This run uses the ASAP7 PDK with modified .lib files. The gates' delay, capacitance and power values were changed, so the results differ from those of the original ASAP7. The other PDK files (.lef, .gds, wire RC) are unchanged.

<file path="src/rtl/uart_tx_arbiter.sv">
// uart_tx_arbiter
//   Lets NUM_REQ byte producers share one uart_tx transmitter. Requesters are
//   granted round-robin. The granted byte is latched and presented on tx_data
//   for the whole frame. The tx_enable/tx_done handshake is sequenced so that
//   each accepted byte is handed to the transmitter exactly once.
//
// Ports
//   clk        system clock
//   rst        asynchronous, active-low reset
//   req_valid  [NUM_REQ]   requester i has a byte pending
//   req_data   [8*NUM_REQ] byte of requester i on bits [8i+7:8i]
//   req_ready  [NUM_REQ]   one-cycle accept pulse to the granted requester
//   tx_data    [8]         byte to uart_tx, stable while busy
//   tx_enable              send request to uart_tx
//   tx_done                uart_tx idle flag (high = idle)
//   busy                   high from accept until the frame has completed
//   grant_idx  [IDX_W]     current / last granted requester
//   bytes_sent [CNT_W]     completed frames, wraps
module uart_tx_arbiter #(
  parameter int NUM_REQ = 3,
  parameter int IDX_W   = 2,
  parameter int CNT_W   = 16
) (
  input  logic                 clk,
  input  logic                 rst,
  input  logic [NUM_REQ-1:0]   req_valid,
  input  logic [8*NUM_REQ-1:0] req_data,
  output logic [NUM_REQ-1:0]   req_ready,
  output logic [7:0]           tx_data,
  output logic                 tx_enable,
  input  logic                 tx_done,
  output logic                 busy,
  output logic [IDX_W-1:0]     grant_idx,
  output logic [CNT_W-1:0]     bytes_sent
);

  typedef enum logic [1:0] {
    ST_IDLE,
    ST_START,
    ST_FINISH
  } state_t;

  localparam logic [IDX_W:0] NUM_W = (IDX_W+1)'(NUM_REQ);

  state_t               state_reg;
  logic [NUM_REQ-1:0]   req_ready_reg;
  logic [7:0]           tx_data_reg;
  logic                 tx_enable_reg;
  logic                 busy_reg;
  logic [IDX_W-1:0]     grant_idx_reg;
  logic [CNT_W-1:0]     bytes_sent_reg;

  // Candidate k is the requester k+1 places after the last grant, wrapped
  // modulo NUM_REQ. Candidate 0 therefore has the highest priority.
  logic [IDX_W-1:0]     cand_idx [NUM_REQ];
  logic [NUM_REQ-1:0]   cand_hit;

  genvar gi;
  generate
    for (gi = 0; gi < NUM_REQ; gi++) begin : g_cand
      localparam logic [IDX_W:0] OFS_W = (IDX_W+1)'(gi + 1);
      logic [IDX_W:0] sum;
      // One extra bit: grant_idx + offset never reaches 2*NUM_REQ.
      assign sum          = {1'b0, grant_idx_reg} + OFS_W;
      assign cand_idx[gi] = (sum >= NUM_W) ? IDX_W'(sum - NUM_W) : sum[IDX_W-1:0];
      assign cand_hit[gi] = req_valid[cand_idx[gi]];
    end
  endgenerate

  logic [IDX_W-1:0] sel_idx;
  logic             sel_found;
  logic [7:0]       sel_data;

  // Scanning downward lets the nearest candidate overwrite the farther ones.
  always_comb begin
    sel_idx   = grant_idx_reg;
    sel_found = 1'b0;
    for (int k = NUM_REQ - 1; k >= 0; k--) begin
      if (cand_hit[k]) begin
        sel_idx   = cand_idx[k];
        sel_found = 1'b1;
      end
    end
  end

  assign sel_data = req_data[{sel_idx, 3'b000} +: 8];

  always_ff @(posedge clk or negedge rst) begin
    if (!rst) begin
      state_reg      <= ST_IDLE;
      req_ready_reg  <= '0;
      tx_data_reg    <= 8'h00;
      tx_enable_reg  <= 1'b0;
      busy_reg       <= 1'b0;
      grant_idx_reg  <= IDX_W'(NUM_REQ - 1);
      bytes_sent_reg <= '0;
    end else begin
      req_ready_reg <= '0;
      case (state_reg)
        ST_IDLE: begin
          // While tx_done is low, the transmitter is still draining a frame.
          // This can happen, for example, after a reset that arrived mid-frame.
          if (tx_done && sel_found) begin
            grant_idx_reg <= sel_idx;
            tx_data_reg   <= sel_data;
            req_ready_reg <= {{(NUM_REQ-1){1'b0}}, 1'b1} << sel_idx;
            busy_reg      <= 1'b1;
            tx_enable_reg <= 1'b1;
            state_reg     <= ST_START;
          end
        end
        ST_START: begin
          // tx_done falling means the transmitter has taken the byte.
          if (!tx_done) begin
            tx_enable_reg <= 1'b0;
            state_reg     <= ST_FINISH;
          end
        end
        ST_FINISH: begin
          if (tx_done) begin
            busy_reg       <= 1'b0;
            bytes_sent_reg <= bytes_sent_reg + 1'b1;
            state_reg      <= ST_IDLE;
          end
        end
        default: state_reg <= ST_IDLE;
      endcase
    end
  end

  assign req_ready  = req_ready_reg;
  assign tx_data    = tx_data_reg;
  assign tx_enable  = tx_enable_reg;
  assign busy       = busy_reg;
  assign grant_idx  = grant_idx_reg;
  assign bytes_sent = bytes_sent_reg;

endmodule

</file>
<file path="config.mk">
export PLATFORM = asap7
export DESIGN_NAME = uart_tx_arbiter
export DESIGN_NICKNAME = d
export VERILOG_FILES = /design/src/rtl/uart_tx_arbiter.sv
export SDC_FILE = /design/constraint.sdc
export NUM_CORES = 1
export LEC_CHECK = 0
export BC_NLDM_LIB_FILES = /design/modified/asap7sc7p5t_AO_RVT_FF_nldm_211120.lib /design/modified/asap7sc7p5t_INVBUF_RVT_FF_nldm_220122.lib /design/modified/asap7sc7p5t_OA_RVT_FF_nldm_211120.lib /design/modified/asap7sc7p5t_SIMPLE_RVT_FF_nldm_211120.lib /design/modified/asap7sc7p5t_SEQ_RVT_FF_nldm_220123.lib
export BUFFER_PORTS_ARGS = -buffer_cell BUFx2_ASAP7_75t_R
export CORE_MARGIN = 2
export CORE_UTILIZATION = 38
export CORNER = BC
export DETAILED_ROUTE_END_ITERATION = 10
export GPL_ROUTABILITY_DRIVEN = 0
export SETUP_SLACK_MARGIN = 30.0
export SKIP_CTS_REPAIR_TIMING = 1
export SYNTH_ARGS = -nofsm -noshare
export SYNTH_HDL_FRONTEND = slang
export SYNTH_SLANG_ARGS = --single-unit
export TNS_END_PERCENT = 5
</file>
<file path="constraint.sdc">
# times in ps, capacitances in fF
create_clock -name clk -period 130 [get_ports clk]
set_input_delay 26 -clock clk [delete_from_list [all_inputs] [get_ports clk]]
set_output_delay 26 -clock clk [all_outputs]
set_load 3 [all_outputs]
</file>
<file path="asap7_excerpts/config.mk">
# Excerpt of asap7/config.mk
# A value set with ?= is a default, which the design's own settings replace.
export DONT_USE_CELLS          = *x1p*_ASAP7* *xp*_ASAP7*
export DONT_USE_CELLS          += SDF* ICG*
export IO_PLACER_H             ?= M4
export IO_PLACER_V             ?= M5
export PLACE_DENSITY ?= 0.60
export MIN_ROUTING_LAYER       ?= M2
export MIN_CLK_ROUTING_LAYER   ?= M4
export MAX_ROUTING_LAYER       ?= M7
</file>
<file path="asap7_excerpts/tech.lef">
# Excerpt of asap7/lef/asap7_tech_1x_201209.lef
LAYER M1
  TYPE ROUTING ;
  DIRECTION VERTICAL ;
  PITCH 0.036 ;
  WIDTH 0.018 ;
END M1
LAYER M2
  TYPE ROUTING ;
  DIRECTION HORIZONTAL ;
  WIDTH 0.018 ;
  PITCH 0.045 0.036 ;
END M2
LAYER M3
  TYPE ROUTING ;
  DIRECTION VERTICAL ;
  PITCH 0.036 ;
  WIDTH 0.018 ;
END M3
LAYER M4
  TYPE ROUTING ;
  DIRECTION HORIZONTAL ;
  PITCH 0.048 ;
  WIDTH 0.024 ;
END M4
LAYER M5
  TYPE ROUTING ;
  DIRECTION VERTICAL ;
  PITCH 0.048 ;
  WIDTH 0.024 ;
END M5
LAYER M6
  TYPE ROUTING ;
  DIRECTION HORIZONTAL ;
  PITCH 0.064 ;
  WIDTH 0.032 ;
END M6
LAYER M7
  TYPE ROUTING ;
  DIRECTION VERTICAL ;
  PITCH 0.064 ;
  WIDTH 0.032 ;
  TYPE ROUTING ;
  DIRECTION VERTICAL ;
END M7
# Excerpt of asap7/lef/asap7sc7p5t_28_R_1x_220121a.lef
SITE asap7sc7p5t
  CLASS CORE ;
  SIZE 0.054 BY 0.270 ;
END asap7sc7p5t
</file>
<file path="asap7_excerpts/setRC.tcl">
# Excerpt of asap7/setRC.tcl
# kohm/um and fF/um, for estimates until the routed wires are extracted.
set_layer_rc -layer M2 -resistance 4.62311E-02 -capacitance 1.84542E-01
set_layer_rc -layer M3 -resistance 3.63251E-02 -capacitance 1.53955E-01
set_layer_rc -layer M4 -resistance 2.03083E-02 -capacitance 1.89434E-01
set_layer_rc -layer M5 -resistance 1.93005E-02 -capacitance 1.71593E-01
set_layer_rc -layer M6 -resistance 1.18619E-02 -capacitance 1.76146E-01
set_layer_rc -layer M7 -resistance 1.25311E-02 -capacitance 1.47030E-01
set_wire_rc -signal -resistance 3.23151E-02 -capacitance 1.73323E-01
set_wire_rc -clock -resistance 5.13971E-02 -capacitance 1.44549E-01
</file>
<file path="asap7_excerpts/modified/cells.lib">
/* modified .lib: these are not the original PDK's values */
/* Excerpt of the modified library that the flow read. Cells: for some kinds of gate, the type with
   the most instances after synthesis of run 1. It also covers part of the worst setup path after
   layout of run 1. Delay tables are given for some arcs of that path, cut to the rows and columns
   near its slews and loads. Further tables are examples, with their first few index points only.
   Units and nominal conditions, the same in each file, are given once. Other cells, attributes and
   tables are omitted. */
/* /design/modified/asap7sc7p5t_AO_RVT_FF_nldm_211120.lib (modified) */
library (asap7sc7p5t_AO_RVT_FF_nldm_211120) {
  delay_model : table_lookup;
  capacitive_load_unit (1,ff);
  leakage_power_unit : "1pW";
  time_unit : "1ps";
  voltage_unit : "1V";
  nom_voltage : 0.77;
  lu_table_template (delay_template_7x7_x1) {
    variable_1 : input_net_transition;
    variable_2 : total_output_net_capacitance;
  }
  cell (AO21x1_ASAP7_75t_R) {
    area : 0.08748;
    leakage_power () {
      value : 212.419;
    }
    pin (Y) {
      direction : output;
      function : "(A1 * A2) + (B)";
      timing () {
        related_pin : "A1";
        timing_sense : positive_unate;
        timing_type : combinational;
        cell_rise (delay_template_7x7_x1) {
          index_1 ("5, 10, 20");
          index_2 ("0.72, 1.44, 2.88");
          values ( \
            "6.52192, 7.72507, 9.8801", \
            "6.9863, 8.19142, 10.3436", \
            "7.75517, 8.98233, 11.1574" \
          );
        }
      }
    }
    pin (A1) {
      direction : input;
      capacitance : 0.582808;
    }
    pin (A2) {
      direction : input;
      capacitance : 0.596123;
    }
    pin (B) {
      direction : input;
      capacitance : 0.596395;
    }
  }
}
/* /design/modified/asap7sc7p5t_INVBUF_RVT_FF_nldm_220122.lib (modified) */
library (asap7sc7p5t_INVBUF_RVT_FF_nldm_211120) {
  lu_table_template (delay_template_7x7_x1) {
    variable_1 : input_net_transition;
    variable_2 : total_output_net_capacitance;
  }
  power_lut_template (power_template_7x7_x1) {
    variable_1 : input_transition_time;
    variable_2 : total_output_net_capacitance;
  }
  cell (BUFx2_ASAP7_75t_R) {
    area : 0.0729;
    leakage_power () {
      value : 173.957;
    }
    pin (Y) {
      direction : output;
      function : "A";
      timing () {
        related_pin : "A";
        timing_sense : positive_unate;
        timing_type : combinational;
        cell_rise (delay_template_7x7_x1) {
          index_1 ("5, 10, 20");
          index_2 ("1.44, 2.88");
          values ( \
            "10.3947, 12.2681", \
            "11.6438, 13.5123", \
            "13.8572, 15.7142" \
          );
        }
      }
    }
    pin (A) {
      direction : input;
      capacitance : 0.669369;
    }
  }
  cell (INVx1_ASAP7_75t_R) {
    area : 0.04374;
    leakage_power () {
      value : 56.7522;
    }
    pin (Y) {
      direction : output;
      function : "!A";
      timing () {
        related_pin : "A";
        timing_sense : negative_unate;
        timing_type : combinational;
        cell_rise (delay_template_7x7_x1) {
          index_1 ("5, 10, 20");
          index_2 ("0.72, 1.44, 2.88");
          values ( \
            "3.03736, 4.19227, 6.45377", \
            "3.90171, 5.17572, 7.42704", \
            "5.12494, 6.81721, 9.48384" \
          );
        }
      }
      internal_power () {
        related_pin : "A";
        rise_power (power_template_7x7_x1) {
          index_1 ("5, 10");
          index_2 ("0.72, 1.44");
          values ( \
            "0.151431, 0.15596", \
            "0.145802, 0.148527" \
          );
        }
      }
    }
    pin (A) {
      direction : input;
      capacitance : 0.758925;
    }
  }
}
/* /design/modified/asap7sc7p5t_OA_RVT_FF_nldm_211120.lib (modified) */
library (asap7sc7p5t_OA_RVT_FF_nldm_211120) {
  lu_table_template (delay_template_7x7_x1) {
    variable_1 : input_net_transition;
    variable_2 : total_output_net_capacitance;
  }
  cell (OAI21x1_ASAP7_75t_R) {
    area : 0.11664;
    leakage_power () {
      value : 138.278;
    }
    pin (Y) {
      direction : output;
      function : "(!A1 * !A2) + (!B)";
      timing () {
        related_pin : "A1";
        timing_sense : negative_unate;
        timing_type : combinational;
        cell_rise (delay_template_7x7_x1) {
          index_1 ("5, 10, 20");
          index_2 ("0.72, 1.44");
          values ( \
            "5.79432, 7.25043", \
            "6.93844, 8.3717", \
            "8.84784, 10.6206" \
          );
        }
      }
    }
    pin (A1) {
      direction : input;
      capacitance : 1.14007;
    }
    pin (A2) {
      direction : input;
      capacitance : 0.992606;
    }
    pin (B) {
      direction : input;
      capacitance : 1.26858;
    }
  }
}
/* /design/modified/asap7sc7p5t_SIMPLE_RVT_FF_nldm_211120.lib (modified) */
library (asap7sc7p5t_SIMPLE_RVT_FF_nldm_250407) {
  lu_table_template (delay_template_7x7) {
    variable_1 : input_net_transition;
    variable_2 : total_output_net_capacitance;
  }
  power_lut_template (power_template_7x7) {
    variable_1 : input_transition_time;
    variable_2 : total_output_net_capacitance;
  }
  cell (AND2x2_ASAP7_75t_R) {
    area : 0.08748;
    cell_leakage_power : 122.462;
    leakage_power () {
      value : 122.462;
    }
    pin (Y) {
      direction : output;
      function : "(A * B)";
      timing () {
        related_pin : "A";
        timing_sense : positive_unate;
        timing_type : combinational;
        cell_rise (delay_template_7x7) {
          index_1 ("5, 10, 20");
          index_2 ("1.44, 2.88, 5.76");
          values ( \
            "9.52887, 11.1605, 13.9751", \
            "10.1649, 11.795, 14.6058", \
            "11.3, 12.9387, 15.7579" \
          );
        }
      }
    }
    pin (A) {
      direction : input;
      capacitance : 0.661667;
    }
    pin (B) {
      direction : input;
      capacitance : 0.675103;
    }
  }
  cell (MAJx2_ASAP7_75t_R) {
    area : 0.13122;
    cell_leakage_power : 218.432;
    leakage_power () {
      value : 218.432;
    }
    pin (Y) {
      direction : output;
      function : "(A * B) + (A * C) + (B * C)";
      timing () {
        related_pin : "A";
        timing_sense : positive_unate;
        timing_type : combinational;
        cell_rise (delay_template_7x7) {
          index_1 ("5, 10, 20");
          index_2 ("1.44, 2.88");
          values ( \
            "15.7411, 18.1764", \
            "17.1091, 19.5407", \
            "19.8154, 22.2397" \
          );
        }
      }
    }
    pin (A) {
      direction : input;
      capacitance : 0.858116;
    }
    pin (B) {
      direction : input;
      capacitance : 1.62591;
    }
    pin (C) {
      direction : input;
      capacitance : 1.40018;
    }
  }
  cell (NAND2x1_ASAP7_75t_R) {
    area : 0.08748;
    cell_leakage_power : 137.283;
    leakage_power () {
      value : 137.283;
    }
    pin (Y) {
      direction : output;
      function : "(!A) + (!B)";
      timing () {
        related_pin : "A";
        timing_sense : negative_unate;
        timing_type : combinational;
        cell_rise (delay_template_7x7) {
          index_1 ("5, 10, 20");
          index_2 ("0.72, 1.44, 2.88");
          values ( \
            "5.66111, 7.12276, 9.96399", \
            "6.85761, 8.32799, 11.1886", \
            "8.97484, 10.7244, 13.6977" \
          );
        }
      }
    }
    pin (A) {
      direction : input;
      capacitance : 1.15451;
    }
    pin (B) {
      direction : input;
      capacitance : 1.15619;
    }
  }
  cell (NOR2x1_ASAP7_75t_R) {
    area : 0.08748;
    cell_leakage_power : 126.15;
    leakage_power () {
      value : 126.15;
    }
    pin (Y) {
      direction : output;
      function : "(!A * !B)";
      timing () {
        related_pin : "A";
        timing_sense : negative_unate;
        timing_type : combinational;
        cell_rise (delay_template_7x7) {
          index_1 ("5, 10, 20");
          index_2 ("0.72, 1.44, 2.88");
          values ( \
            "4.11866, 5.26536, 7.50816", \
            "4.85846, 6.04176, 8.29578", \
            "5.81156, 7.22238, 9.72696" \
          );
        }
      }
    }
    pin (A) {
      direction : input;
      capacitance : 1.51432;
    }
    pin (B) {
      direction : input;
      capacitance : 1.53482;
    }
  }
  cell (OR2x2_ASAP7_75t_R) {
    area : 0.08748;
    cell_leakage_power : 243.502;
    leakage_power () {
      value : 243.502;
    }
    pin (Y) {
      direction : output;
      function : "(A) + (B)";
    }
    pin (A) {
      direction : input;
      capacitance : 0.620049;
    }
    pin (B) {
      direction : input;
      capacitance : 0.617805;
    }
  }
  cell (OR3x1_ASAP7_75t_R) {
    area : 0.08748;
    pin (Y) {
      direction : output;
      function : "(A) + (B) + (C)";
      timing () {
        related_pin : "C";
        timing_sense : positive_unate;
        timing_type : combinational;
        cell_fall (delay_template_7x7) {
          index_1 ("5, 10, 20");
          index_2 ("0.72, 1.44");
          values ( \
            "11.4539, 12.9428", \
            "11.9668, 13.4552", \
            "12.9544, 14.4359" \
          );
        }
      }
    }
    pin (A) {
      direction : input;
      capacitance : 0.705991;
    }
    pin (B) {
      direction : input;
      capacitance : 0.662242;
    }
    pin (C) {
      direction : input;
      capacitance : 0.697969;
    }
  }
  cell (OR4x1_ASAP7_75t_R) {
    area : 0.10206;
    pin (Y) {
      direction : output;
      function : "(A) + (B) + (C) + (D)";
      timing () {
        related_pin : "C";
        timing_sense : positive_unate;
        timing_type : combinational;
        cell_fall (delay_template_7x7) {
          index_1 ("5, 10");
          index_2 ("2.88, 5.76, 11.52");
          values ( \
            "18.9067, 23.5006, 31.6875", \
            "19.4203, 24.0151, 32.2055" \
          );
        }
      }
    }
    pin (A) {
      direction : input;
      capacitance : 0.709484;
    }
    pin (B) {
      direction : input;
      capacitance : 0.662737;
    }
    pin (C) {
      direction : input;
      capacitance : 0.661321;
    }
    pin (D) {
      direction : input;
      capacitance : 0.680878;
    }
  }
  cell (OR5x1_ASAP7_75t_R) {
    area : 0.11664;
    pin (Y) {
      direction : output;
      function : "(A) + (B) + (C) + (D) + (E)";
      timing () {
        related_pin : "B";
        timing_sense : positive_unate;
        timing_type : combinational;
        cell_fall (delay_template_7x7) {
          index_1 ("10, 20");
          index_2 ("0.72, 1.44, 2.88");
          values ( \
            "16.5737, 18.4125, 21.4018", \
            "17.7744, 19.6148, 22.5959" \
          );
        }
      }
      timing () {
        related_pin : "D";
        timing_sense : positive_unate;
        timing_type : combinational;
        cell_fall (delay_template_7x7) {
          index_1 ("10, 20");
          index_2 ("1.44, 2.88, 5.76");
          values ( \
            "20.3727, 23.3561, 28.2882", \
            "21.3316, 24.3133, 29.2463" \
          );
        }
      }
    }
    pin (A) {
      direction : input;
      capacitance : 0.612727;
    }
    pin (B) {
      direction : input;
      capacitance : 0.564276;
    }
    pin (C) {
      direction : input;
      capacitance : 0.562112;
    }
    pin (D) {
      direction : input;
      capacitance : 0.56255;
    }
    pin (E) {
      direction : input;
      capacitance : 0.606581;
    }
  }
  cell (TIEHIx1_ASAP7_75t_R) {
    area : 0.04374;
    cell_leakage_power : 1.87672;
    leakage_power () {
      value : 1.87672;
    }
    pin (H) {
      direction : output;
      function : "1";
    }
  }
  cell (XNOR2x1_ASAP7_75t_R) {
    area : 0.17496;
    pin (Y) {
      direction : output;
      function : "(A * B) + (!A * !B)";
      timing () {
        related_pin : "B";
        timing_sense : non_unate;
        timing_type : combinational;
        cell_rise (delay_template_7x7) {
          index_1 ("10, 20");
          index_2 ("0.72, 1.44");
          values ( \
            "5.91429, 7.22568", \
            "7.12824, 8.65905" \
          );
        }
      }
    }
    pin (A) {
      direction : input;
      capacitance : 2.3369;
    }
    pin (B) {
      direction : input;
      capacitance : 2.36194;
    }
  }
  cell (XNOR2x2_ASAP7_75t_R) {
    area : 0.16038;
    cell_leakage_power : 293.293;
    leakage_power () {
      value : 293.293;
    }
    pin (Y) {
      direction : output;
      function : "(A * B) + (!A * !B)";
      internal_power () {
        related_pin : "B";
        rise_power (power_template_7x7) {
          index_1 ("5, 10");
          index_2 ("1.44, 2.88");
          values ( \
            "1.34532, 1.36655", \
            "1.33247, 1.35243" \
          );
        }
      }
    }
    pin (A) {
      direction : input;
      capacitance : 1.50431;
    }
    pin (B) {
      direction : input;
      capacitance : 1.40993;
    }
  }
}
/* /design/modified/asap7sc7p5t_SEQ_RVT_FF_nldm_220123.lib (modified) */
library (asap7sc7p5t_SEQ_RVT_FF_nldm_220123) {
  lu_table_template (delay_template_7x7) {
    variable_1 : input_net_transition;
    variable_2 : total_output_net_capacitance;
  }
  power_lut_template (passive_power_template_7x1) {
    variable_1 : input_transition_time;
  }
  cell (DFFASRHQNx1_ASAP7_75t_R) {
    area : 0.37908;
    leakage_power () {
      value : 503.371;
    }
    pin (QN) {
      direction : output;
      function : "IQN";
      timing () {
        related_pin : "CLK";
        timing_sense : non_unate;
        timing_type : rising_edge;
        cell_fall (delay_template_7x7) {
          index_1 ("20, 40");
          index_2 ("1.44, 2.88");
          values ( \
            "30.894, 35.2584", \
            "33.7553, 38.1133" \
          );
        }
      }
    }
    pin (CLK) {
      direction : input;
      capacitance : 0.684287;
      internal_power () {
        when : "(!D * !RESETN * !SETN * !QN)";
        rise_power (passive_power_template_7x1) {
          index_1 ("5, 10, 20");
          values ( \
            "0.30774, 0.303287, 0.298974" \
          );
        }
      }
    }
    pin (D) {
      direction : input;
      capacitance : 0.847863;
    }
    pin (RESETN) {
      direction : input;
      capacitance : 1.09196;
    }
    pin (SETN) {
      direction : input;
      capacitance : 1.58367;
    }
    ff (IQN,IQNN) {
      clear : "!SETN";
      clocked_on : "CLK";
      next_state : "!D";
      preset : "!RESETN";
    }
  }
}
</file>
The following results are with the modified .lib, not the original.
# Yosys cells after proc, flatten, opt, wreduce, memory -nomap -nowiden
# Cells that the tools add are included.
# Widths: inputs -> output; s select.
dict set report word_totals {
  ff_bits 33
  in_bits 30
  wordCells 62
}
dict set report classes {
  add_sub_neg 7
  order_cmp 6
  eq_ne 5
  n_shift 2
  muxes 26
  reduce_logical 9
}
# operator n
set ops {}
lappend ops {{$shiftx 24x6->8} 1}
lappend ops {{$mux 2} 9}
lappend ops {{$add 16x1->16 const B} 1}
lappend ops {{$ge 3x2->1 const B} 3}
lappend ops {{$lt 2x3->1 const B} 3}
lappend ops {{$mux 1} 9}
lappend ops {{$reduce_and 3->1} 3}
lappend ops {{$add 2x2->3 const B} 2}
lappend ops {{$bmux 1 s2} 3}
lappend ops {{$mux 3} 2}
lappend ops {{$ne 2x2->1 const B} 3}
lappend ops {{$pmux 2 s3} 1}
lappend ops {{$sub 2x2->2 const B} 3}
lappend ops {{$pmux 1 s2} 2}
lappend ops {{$reduce_and 2->1} 2}
lappend ops {{$reduce_bool 2->1} 2}
lappend ops {{$add 2x1->3 const B} 1}
lappend ops {{$shl 1x2->3 const A} 1}
lappend ops {{$eq 2x1->1 const B} 1}
lappend ops {{$eq 2x2->1 const B} 1}
lappend ops {{$logic_not 2->1} 1}
lappend ops {{$logic_and 1x1->1} 1}

# Logic depth before layout (Yosys ltp)
# Gate-level depths: netlist of run 1.
dict set report depth {
  ltp_word 11
  depth_mapped 7
}

# Worst setup path after synthesis of run 1
# No wires, ideal clock.
dict set report synth_timing {
  kind {flip-flop to flip-flop}
  startpoint {register state_reg[0]}
  endpoint {register bytes_sent_reg[15] (netlist: bytes_sent[15])}
  setup_time_ps 10.3
  arrival_ps 122.8
  path_slack_ps -3.1
  path_stages_with_launch 7
  n_path_buf 1
  period_less_slack_ps 133.1
  cell_sequence {DFFASRHQNx1 NAND2x2 OR4x1 BUFx6f OR5x1 OR5x1 XNOR2x1}
}
dict set report synth_via {
  elab_chain_cells 2
}
# item line_no
set synth_lines {}
lappend synth_lines {{start, declared} 45} ;# state_t state_reg;
lappend synth_lines {{start signal, assigned} 90} ;# state_reg <= ST_IDLE;
lappend synth_lines {{start signal, assigned} 109} ;# state_reg <= ST_START;
lappend synth_lines {{start signal, assigned} 116} ;# state_reg <= ST_FINISH;
lappend synth_lines {{$eq 2x2->1} 99} ;# case (state_reg)
lappend synth_lines {{$reduce_and 2->1 (no source line)} n/a}
lappend synth_lines {{end signal, assigned} 122} ;# bytes_sent_reg <= bytes_sent_reg + 1'b1;
lappend synth_lines {{end, declared} 51} ;# logic [CNT_W-1:0] bytes_sent_reg;
# No other way between the ends.
# A chain may end at the register's enable or synchronous reset.

# Worst setup path after layout of run 1
dict set report layout_timing {
  startpoint {register bytes_sent_reg[3] (netlist: bytes_sent[3])}
  endpoint {register bytes_sent_reg[15] (netlist: bytes_sent[15])}
}
dict set report layout_via {
  elab_chain_cells 1
}
# item line_no
set layout_lines {}
lappend layout_lines {{$add 16x1->16} 122}
# No other way between the ends.

# Cells and area after synthesis of run 1, for the excerpt's cell types
# cell_type n total_area_um2
set synth_cell_usage {}
lappend synth_cell_usage {INVx1 45 1.968}
lappend synth_cell_usage {DFFASRHQNx1 33 12.510}
lappend synth_cell_usage {AO21x1 12 1.050}
lappend synth_cell_usage {XNOR2x2 11 1.764}
lappend synth_cell_usage {BUFx2 7 0.510}
lappend synth_cell_usage {AND2x2 5 0.437}
lappend synth_cell_usage {OAI21x1 4 0.467}
lappend synth_cell_usage {OR2x2 4 0.350}
lappend synth_cell_usage {OR3x1 4 0.350}
lappend synth_cell_usage {XNOR2x1 3 0.525}
lappend synth_cell_usage {OR5x1 3 0.350}
lappend synth_cell_usage {NOR2x1 3 0.262}
lappend synth_cell_usage {OR4x1 2 0.204}
lappend synth_cell_usage {NAND2x1 2 0.175}
lappend synth_cell_usage {MAJx2 1 0.131}
lappend synth_cell_usage {TIEHIx1 1 0.044}
lappend synth_cell_usage {{types not in the excerpt (13)} 36 5.103}
lappend synth_cell_usage {total 176 26.200}

# Worst setup path after layout of run 1, arc by arc
# Extracted parasitics: loads include the wires, and delays are computed at the effective capacitance, not at the whole load.
dict set report layout_path_start {
  kind {flip-flop to flip-flop}
  launch_clk_at_ps 32.2
}
# cell_type pins edges wire_delay_in_ps input_slew_ps fanout load_cap_fF cell_delay_ps out_arrival_ps
set layout_path_arcs {}
lappend layout_path_arcs {DFFASRHQNx1 CLK->QN rise->fall 0.0 22.9 2 1.76 32.2 64.3}
lappend layout_path_arcs {OR3x1 C->Y fall->fall 0.2 14.7 1 0.92 12.8 77.3}
lappend layout_path_arcs {OR4x1 C->Y fall->fall 0.1 5.5 4 3.35 19.4 96.9}
lappend layout_path_arcs {OR5x1 B->Y fall->fall 0.6 14.2 3 2.19 20.4 117.9}
lappend layout_path_arcs {OR5x1 D->Y fall->fall 0.1 11.5 1 2.42 22.4 140.5}
lappend layout_path_arcs {XNOR2x1 B->Y fall->rise 0.2 12.2 1 0.88 6.5 147.1}
dict set report layout_capture {
  arrival_ps 147.2
  required_time_ps 153.4
  path_slack_ps 6.1
}

The following results are with the modified .lib, not the original.
==> results of run 1 <==
[cell usage in the layout (no fill, tap or decap)]
master / count
XNOR2x1: 3
OR3x4: 3
OR4x1: 2
NAND2x1: 2
AOI21x1: 2
NAND2x2: 1
OR5x1: 3
BUFx2: 71
INVx1: 44
OR3x1: 4
OR2x2: 4
AO22x1: 1
TIEHIx1: 33
AND3x1: 2
INVx2: 3
AOI211x1: 8
OAI21x1: 4
BUFx6f: 2
BUFx3: 18
INVx3: 1
OR4x2: 2
AO21x1: 12
NOR2x1: 3
OA211x2: 1
OA21x2: 4
MAJx2: 1
XNOR2x2: 11
AO222x2: 8
AND2x2: 5
AO32x1: 2
DFFASRHQNx1: 33
[area by class of cell]
cell class	count	area (um^2)	area share, %
Sequential cell	33	12.5	34.9
Multi-Input combinational cell	88	10.9	30.5
Timing Repair Buffer	86	6.68	18.6
Inverter	45	1.98	5.53
Tap cell	60	1.75	4.88
Tie cell	33	1.44	4.03
Clock buffer	5	0.365	1.02
Clock inverter	3	0.190	0.529
[per-layer routing]
metal / up-vias / share of wire (%) / track usage (%)
M1: 774 / - / -
M2: 1052 / 38 / 9.94
M3: 115 / 43 / 8.09
M4: 30 / 14 / 3.20
M5: 0 / 5.1 / 2.03
M6: 0 / 0 / 0
M7: - / 0 / 0
[where the power goes]
group | switching, mW | total, mW | internal (mW)
logic | 0.405 | 0.773 | 0.368
clock network | 0.167 | 0.234 | 0.0666
registers | 0.0569 | 0.478 | 0.421
total | 0.629 | 1.48 | 0.856
[per-stage QoR]
| step | TNS (ps) | power (mW) | utilization, % | hold WS, ps |
|---|---|---|---|---|
| global placement | 0 | 1.23 | 51.5 | 26.7 |
| detailed placement | 0 | 1.23 | 51.5 | 28.0 |
| floorplan | -2.05 | 0.996 | - | 8.20 |
| global route | 0 | 1.55 | 53.9 | 6.76 |
| finish | 0 | 1.48 | 53.9 | 6.99 |
| CTS | 0 | 1.46 | 52.4 | -2.14 |
[cell families (layout without fill, tap and decap cells)]
kind of cell,after synthesis,after routing,share of synthesized area [%]
buffers and inverters,54,139,10.4
AO/OA/AOI/OAI,42,42,20.8
flip-flops,33,33,47.7
AND/OR/NAND/NOR,31,31,11.7
XOR/XNOR,14,14,8.74
adder cells (fa/ha/maj),1,1,0.501
other,1,33,0.167
[Yosys cell counts]
cell type	count
OA21x2	4
OR4x1	2
AND2x2	5
DFFASRHQNx1	33
BUFx3	1
INVx1	45
AOI211x1	8
OA211x2	1
NAND2x2	1
AO22x1	1
TIEHIx1	1
AO222x2	8
NOR2x1	3
XNOR2x1	3
OR3x4	3
OAI21x1	4
AND3x1	2
OR3x1	4
AO32x1	2
AOI21x1	2
NAND2x1	2
XNOR2x2	11
BUFx2	7
BUFx6f	1
OR2x2	4
OR5x1	3
AO21x1	12
MAJx2	1
OR4x2	2
[critical path, stage by stage (launching register included)]
cell	delay (ps)
DFFASRHQNx1	32
OR3x1	13
OR4x1	19
OR5x1	20
OR5x1	22
XNOR2x1	6
[how the worst min path moves through the flow]
stage,startpoint,to,slack (ps),cells after the start
2_1_floorplan,rst,grant_idx[1]$_DFFE_PN1P_,8,0
3_3_place_gp,busy$_DFFE_PN0P_,busy$_DFFE_PN0P_,27,1
3_5_place_dp,busy$_DFFE_PN0P_,busy$_DFFE_PN0P_,28,1
4_1_cts,rst,req_ready[2]$_DFF_PN0_,-2,1
5_1_grt,req_data[2],tx_data[2]$_DFFE_PN0P_,7,3
6_report,rst,tx_data[3]$_DFFE_PN0P_,7,2
==> flow_summary_export.csv, run 1 <==
group,metric,value,unit
status,status,"complete, no violations",
logic_synthesis,synth_area_per_cell,0.149,um^2
die,die_h,12.3,um
placement,place_area,34.3,um^2
placement,portBuffers,60,
logic_synthesis,netlist_instances,176,
detailed_routing,postRouteAntennaNets,0,
logic_synthesis,synth_cell_types,29,
die,die_area,151,um^2
finish,fin_cells,353,
sta,setup_ws,6.15,ps
detailed_routing,dr_wl_m3,241,um
logic_synthesis,synth-seq-cells,33,
placement,dp_slack,7.13,ps
die,core,66.5,um^2
sta,min_period_over_period,95.3,%
critical_path,reg2reg_depth,5,
cts,clockRootBuffer,"BUFx2",
global_routing,grt_overflow,0,
detailed_routing,vias_per_cell,5.58,
critical_path,arrival,147,ps
run,maxCapViolations,0,
detailed_routing,via_count,1971,
die,die_width,12.3,um
hold_path,hold_path_class,"in2async",
logic_synthesis,ys_seq_area_share,47.7,%
critical_path,cp.required,153,ps
critical_path,r2r_end,"bytes_sent[15]$_DFFE_PN0P_",
critical_path,critPathCapture,"bytes_sent[15]$_DFFE_PN0P_",
critical_path,crit_fanout,4,
sta,worst_pin_slew,46.3,ps
logic_synthesis,synth_top_cell_by_area,"DFFASRHQNx1",
placement,hpwl,462,um
sta,rsz0062_at_grt,"true",
sta,fin_crit,124,ps
cts,cts_buffers,5,
cts,cts.clk_slew.worst_paths,24,ps
logic_synthesis,synth_area_leaders,"DFFASRHQNx1 48%, INVx1 7.5%, XNOR2x2 6.7%",
power_and_ir_drop,peakVddDrop,0.00687,V
finish,final_layout_size_suffix_gt1_share,46.1,%
sta,slew_headroom,85.5,%
finish,largest_reg_flops,16,
cts,cts_num_sinks,33,
detailed_routing,dr.pass1.iters,2,
finish,fill_cells,395,
power_and_ir_drop,p_leak,37.7,nW
detailed_routing,wl_m2,217,um
critical_path,reg2reg_slack,6,ps
detailed_routing,drt_wl_total,566,um
detailed_routing,drt_iter0_drc,57,
power_and_ir_drop,power.density,41400,nW/um^2
finish,fin_area,35.9,um^2
placement,place_inst,333,
die,io-pin-count,61,
logic_synthesis,ys_warn_count,1,
sta,setup-violations-final,0,
critical_path,cp-end-kind,"register",
detailed_routing,dr_wl_m4,77,um
global_routing,track_usage,4.69,%
critical_path,critPathKind,"reg2reg",
detailed_routing,wire_per_inst,1.60,um
sta,skew,2.93,ps
critical_path,crit_path_start_kind,"register",
finish,fin_nets,322,
cts,ctsHtreeMaxLevel,2,
global_routing,grt_pass1_wl,913,um
logic_synthesis,synth_area,26.2,um^2
logic_synthesis,synth_top_cell_area_share,47.7,%
sta,max_freq,8070,MHz
finish,diodes,0,
critical_path,timing.rr.start,"bytes_sent[3]$_DFFE_PN0P_",
critical_path,crit_start,"bytes_sent[3]$_DFFE_PN0P_",
global_routing,grt_max_degree,24,
sta,hold_viol_final,0,
cts,clock_latency,33,ps
sta,drv_slew,0,
cts,cts_tree,"done",
detailed_routing,drc_errors,0,
cts,cts_max_path_buffers,2,
die,rows,30,
global_routing,first_global_vias,1833,
finish,area_growth,36.8,%
die,initial_core_util,39.4,%
(Power assumes the default switching activity.)
==> run 2: changes to the inputs <==
- RECOVER_POWER: unset -> 100
The following results are with the modified .lib, not the original.
==> flow_summary_export.csv, run 2 (synthesis results as in run 1) <==
group,metric,value,unit
critical_path,crit_cells,5,
die,die_area,151,um^2
cts,cts_max_path_buffers,2,
critical_path,r2r_end,"tx_data[3]$_DFFE_PN0P_",
die,core,66.5,um^2
power_and_ir_drop,seq_power_share,32.3,%
finish,fill_cells,399,
cts,ctsHtreeMaxLevel,2,
detailed_routing,via_count,1977,
sta,setup-violations-final,0,
sta,max_freq,8030,MHz
global_routing,grt_overflow,0,
critical_path,crit_start,"grant_idx[1]$_DFFE_PN1P_",
sta,hold_viol_final,0,
finish,area_growth,36.3,%
cts,cts.clk_slew.worst_paths,24,ps
finish,diodes,0,
critical_path,crit_buf_inv,1,
finish,layout_commonest_cell,"BUFx2",
critical_path,cp.required,154,ps
finish,final_layout_size_suffix_gt1_share,46.1,%
placement,hpwl,462,um
critical_path,slowest_delay,40,ps
cts,clockRootBuffer,"BUFx2",
detailed_routing,drt_wl_total,567,um
global_routing,grt_max_degree,24,
critical_path,cpMostUsedCell,"OA21x2",
die,die_width,12.3,um
global_routing,first_global_vias,1833,
power_and_ir_drop,peakVddDrop,0.00671,V
detailed_routing,dr.pass1.iters,2,
placement,portBuffers,60,
sta,fin_hold_ws,6.20,ps
die,rows,30,
cts,clock_latency,33,ps
hold_path,hold_path_class,"in2async",
power_and_ir_drop,p_comb_share,51.9,%
global_routing,track_usage,4.69,%
die,die_h,12.3,um
sta,slew_headroom,72.2,%
cts,cts_num_sinks,33,
critical_path,slowest_stage,"DFFASRHQNx1",
critical_path,reg2reg_slack,5,ps
finish,fin_nets,322,
detailed_routing,drc_errors,0,
critical_path,cp-end-kind,"register",
die,initial_core_util,39.4,%
die,io-pin-count,61,
critical_path,reg2reg_depth,5,
power_and_ir_drop,switching_share,42.5,%
power_and_ir_drop,p_leak,37.3,nW
finish,regArea,12.5,um^2
power_and_ir_drop,power.internal,0.852,mW
critical_path,crit_fanout,11,
sta,drv_slew,0,
sta,skew,2.90,ps
detailed_routing,wire_per_inst,1.61,um
sta,worst_pin_slew,89.0,ps
finish,most-common-layout-cells,"76 x BUFx2, 44 x INVx1, 33 x DFFASRHQNx1, 33 x TIEHIx1, 14 x BUFx3",
run,maxCapViolations,0,
critical_path,arrival,148,ps
cts,cts_tree,"done",
sta,rsz0062_at_grt,"true",
power_and_ir_drop,power.density,41500,nW/um^2
finish,multi_input_area,10.9,um^2
detailed_routing,drt_iter0_drc,57,
sta,tns,0,ps
sta,fin_crit,125,ps
critical_path,critPathCapture,"tx_data[3]$_DFFE_PN0P_",
detailed_routing,vias_per_cell,5.60,
power_and_ir_drop,clock_power_share,15.8,%
critical_path,timing.rr.start,"grant_idx[1]$_DFFE_PN1P_",
critical_path,cp_cell_sequence,"OA21x2 > OA21x2 > NAND2x1 > BUFx2 > AO222x2",
cts,cts_buffers,5,
sta,min_period_over_period,95.8,%
global_routing,grt_pass1_wl,913,um
critical_path,cpLargestDelayFamily,"compound AO/OA/AOI/OAI gates",
status,status,"complete, no violations",
power_and_ir_drop,switching_power,0.629,mW
detailed_routing,postRouteAntennaNets,0,
critical_path,crit_path_start_kind,"register",
critical_path,critPathKind,"reg2reg",
finish,largest_reg_flops,16,
==> run 2: cell count changes in the layout (fill, tap and decap cells not counted) <==
cell,delta
BUFx2,+5
BUFx3,-4
BUFx6f,-1
==> run 2: final cells by class <==
class,instances,area share (%)
Tap cell,60,4.90
Inverter,45,5.55
Timing Repair Buffer,86,18.3
Multi-Input combinational cell,88,30.6
Tie cell,33,4.04
Clock buffer,5,1.02
Sequential cell,33,35.0
Clock inverter,3,0.531
==> run 2: layer usage <==
| layer | vias to the layer above | wire length (um) | track usage (%) |
|---|---|---|---|
| M1 | 774 | - | - |
| M2 | 1060 | 218 | 9.94 |
| M3 | 113 | 241 | 8.09 |
| M4 | 30 | 77 | 3.20 |
| M5 | 0 | 29 | 2.03 |
| M6 | 0 | 0 | 0 |
| M7 | - | 0 | 0 |
==> run 2: worst min path at each step <==
stage	startpoint	cells after the start	endpoint	slack, ps
floorplan	rst	0	grant_idx[1]$_DFFE_PN1P_	8
global placement	busy$_DFFE_PN0P_	1	busy$_DFFE_PN0P_	27
detailed placement	busy$_DFFE_PN0P_	1	busy$_DFFE_PN0P_	28
CTS	rst	1	req_ready[2]$_DFF_PN0_	-2
global route	rst	2	tx_data[5]$_DFFE_PN0P_	6
finish	rst	2	tx_data[3]$_DFFE_PN0P_	6
==> run 2: worst register-to-register path, stage delays in order (launching register included) <==
cell and delay [ps]:
DFFASRHQNx1 40, OA21x2 17, OA21x2 15, NAND2x1 8
BUFx2 20, AO222x2 15
==> run 2: stage by stage <==
step | area (um^2) | instances | utilization (%) | power, mW | setup slack (ps)
floorplan | 27.6 | 208 | - | 0.996 | -2.05
global placement | 34.3 | 333 | 51.5 | 1.23 | 7.57
detailed placement | 34.3 | 333 | 51.5 | 1.23 | 7.13
CTS | 34.8 | 341 | 52.4 | 1.46 | 3.92
global route | 35.7 | 353 | 53.7 | 1.54 | 2.21
finish | 35.7 | 353 | 53.7 | 1.48 | 5.46
==> run 2: power by group through the flow <==
| stage | Combinational [mW] | Sequential [mW] | Clock (mW) |
|---|---|---|---|
| detailed placement | 0.743 | 0.491 | 0 |
| finish | 0.770 | 0.478 | 0.234 |
| global placement | 0.742 | 0.490 | 0 |
| CTS | 0.745 | 0.481 | 0.238 |
| global route | 0.809 | 0.485 | 0.249 |
| floorplan | 0.503 | 0.494 | 0 |
==> run 3: changes to the inputs <==
==> constraint.sdc (replaced) <==
# times in ps, capacitances in fF
create_clock -name clk -period 130 [get_ports clk]
set_input_delay 6.5 -clock clk [delete_from_list [all_inputs] [get_ports clk]]
set_output_delay 6.5 -clock clk [all_outputs]
set_load 3 [all_outputs]
The following results are with the modified .lib, not the original.
==> flow_summary_export.csv, run 3 (synthesis results as in run 1) <==
group,metric,value,unit
sta,hold_viol_final,0,
critical_path,reg2reg_slack,-1,ps
power_and_ir_drop,p_leak,42.8,nW
status,failed_checks,"negative setup slack",
critical_path,cpMostUsedCell,"OR5x1",
critical_path,cp-end-kind,"register",
power_and_ir_drop,fin_total_pwr,1.53,mW
detailed_routing,postRouteAntennaNets,0,
sta,skew,2.81,ps
finish,most-common-layout-cells,"116 x BUFx2, 41 x INVx1, 33 x DFFASRHQNx1, 33 x TIEHIx1, 12 x AO21x1",
critical_path,critPathKind,"reg2reg",
run,maxCapViolations,0,
placement,hpwl,460,um
critical_path,reg2reg_depth,5,
cts,cts.clk_slew.worst_paths,22,ps
sta,rsz0062_at_grt,"true",
finish,final_layout_size_suffix_gt1_share,54.7,%
sta,max_freq,7630,MHz
detailed_routing,drc_errors,0,
finish,largest_reg_flops,16,
die,die_width,12.3,um
sta,setup_ws,-1.07,ps
critical_path,cp_cell_sequence,"OR3x1 > OR4x2 > OR5x1 > OR5x1 > XNOR2x1",
global_routing,first_global_vias,1725,
status,status,"finished, violations left",
finish,fill_cells,362,
cts,cts_num_sinks,33,
cts,cts_max_path_buffers,2,
power_and_ir_drop,power.density,38900,nW/um^2
global_routing,grt_pass1_wl,893,um
finish,area_growth,50.0,%
cts,cts_tree,"done",
sta,fin_hold_ws,1.98,ps
detailed_routing,drt_iter0_drc,69,
critical_path,crit_fanout,7,
critical_path,cpLargestDelayFamily,"simple AND/OR/NAND/NOR gates",
sta,min_period_over_period,101,%
critical_path,slowest_delay,34,ps
global_routing,track_usage,4.60,%
critical_path,r2r_end,"bytes_sent[15]$_DFFE_PN0P_",
die,io-pin-count,61,
die,rows,30,
critical_path,arrival,153,ps
hold_path,hold_path_class,"in2reg",
hold_path,hp-start,"req_data[18]",
sta,setup-violations-final,1,
finish,multi_input_area,11.2,um^2
die,die_area,151,um^2
die,die_h,12.3,um
detailed_routing,via_count,2182,
critical_path,crit_buf_inv,0,
detailed_routing,dr.pass1.iters,4,
cts,clock_latency,32,ps
detailed_routing,dr_wl_m3,289,um
sta,drv_slew,0,
finish,fin_area,39.3,um^2
sta,worst_pin_slew,46.8,ps
critical_path,slowest_stage,"DFFASRHQNx1",
critical_path,timing.rr.start,"bytes_sent[2]$_DFFE_PN0P_",
global_routing,grt_max_degree,18,
cts,ctsHtreeMaxLevel,2,
detailed_routing,vias_per_cell,5.55,
hold_path,hold-path-endpoint,"tx_data[2]$_DFFE_PN0P_",
die,initial_core_util,39.4,%
cts,cts_buffers,5,
global_routing,grt_overflow,0,
cts,clockRootBuffer,"BUFx2",
finish,fin_nets,364,
sta,fin_crit,131,ps
power_and_ir_drop,peakVddDrop,0.00632,V
critical_path,crit_path_start_kind,"register",
detailed_routing,wl_m2,229,um
finish,regArea,12.5,um^2
detailed_routing,drt_wl_total,644,um
finish,layout_commonest_cell,"BUFx2",
sta,slew_headroom,85.4,%
finish,diodes,0,
sta,tns,-1.07,ps
hold_path,hold_depth,4,
placement,portBuffers,60,
placement,place_area,34.1,um^2
critical_path,cp.required,152,ps
detailed_routing,dr_wl_m4,85,um
die,core,66.5,um^2
detailed_routing,wire_per_inst,1.64,um
==> run 3: area by class of cell <==
| type | count | share of cell area [%] |
|---|---|---|
| flip-flops and latches | 33 | 31.8 |
| repair buffers | 128 | 25.3 |
| multi-input cells | 88 | 28.5 |
| clock inverters | 1 | 0.186 |
| tie cells | 33 | 3.67 |
| clock buffers | 5 | 0.928 |
| well taps | 60 | 4.45 |
| inverters | 45 | 5.16 |
==> run 3: per-layer routing <==
layer | global-route usage [%] | share of wire (%) | vias to the layer above
M7 | 0 | 0 | -
M6 | 0 | 0 | 0
M5 | 1.82 | 6.1 | 0
M4 | 3.54 | 13 | 36
M3 | 7.79 | 45 | 133
M2 | 9.73 | 36 | 1158
M1 | - | - | 855
==> run 3: worst max-delay path by stage <==
stage / from / end / slack (ps) / cells past startpoint
6_report: bytes_sent[2]$_DFFE_PN0P_ / bytes_sent[15]$_DFFE_PN0P_ / -1 / 5
5_1_grt: bytes_sent[2]$_DFFE_PN0P_ / bytes_sent[15]$_DFFE_PN0P_ / -2 / 5
4_1_cts: bytes_sent[2]$_DFFE_PN0P_ / bytes_sent[15]$_DFFE_PN0P_ / -4 / 5
3_5_place_dp: bytes_sent[2]$_DFFE_PN0P_ / bytes_sent[15]$_DFFE_PN0P_ / -0.4 / 5
3_3_place_gp: bytes_sent[2]$_DFFE_PN0P_ / bytes_sent[15]$_DFFE_PN0P_ / 0.5 / 5
2_1_floorplan: state_reg[0]$_DFFE_PN0P_ / bytes_sent[15]$_DFFE_PN0P_ / -2 / 6
==> run 3: stage by stage <==
stage                     setup slack (ps)  utilization [%]  cells
after floorplan                      -2.05                -    208
final                                -1.07             59.1    393
after detailed placement            -0.381             51.3    332
after CTS                            -4.34             52.0    338
after global routing                 -2.06             59.1    393
after global placement               0.478             51.3    332
==> run 3: report_power, final <==
group / leakage, nW / switching, mW / internal [mW] / total, mW
Combinational: 32.6 / 0.427 / 0.403 / 0.830
Clock: 0.520 / 0.155 / 0.0619 / 0.217
Sequential: 9.66 / 0.0601 / 0.421 / 0.482
Total: 42.8 / 0.642 / 0.887 / 1.53
==> run 3: worst reg2reg max path, delay by kind of cell, from the launching register on <==
kind,cells,stage delay [ps]
flip-flops,1,34
AND/OR/NAND/NOR,4,80
XOR/XNOR,1,7
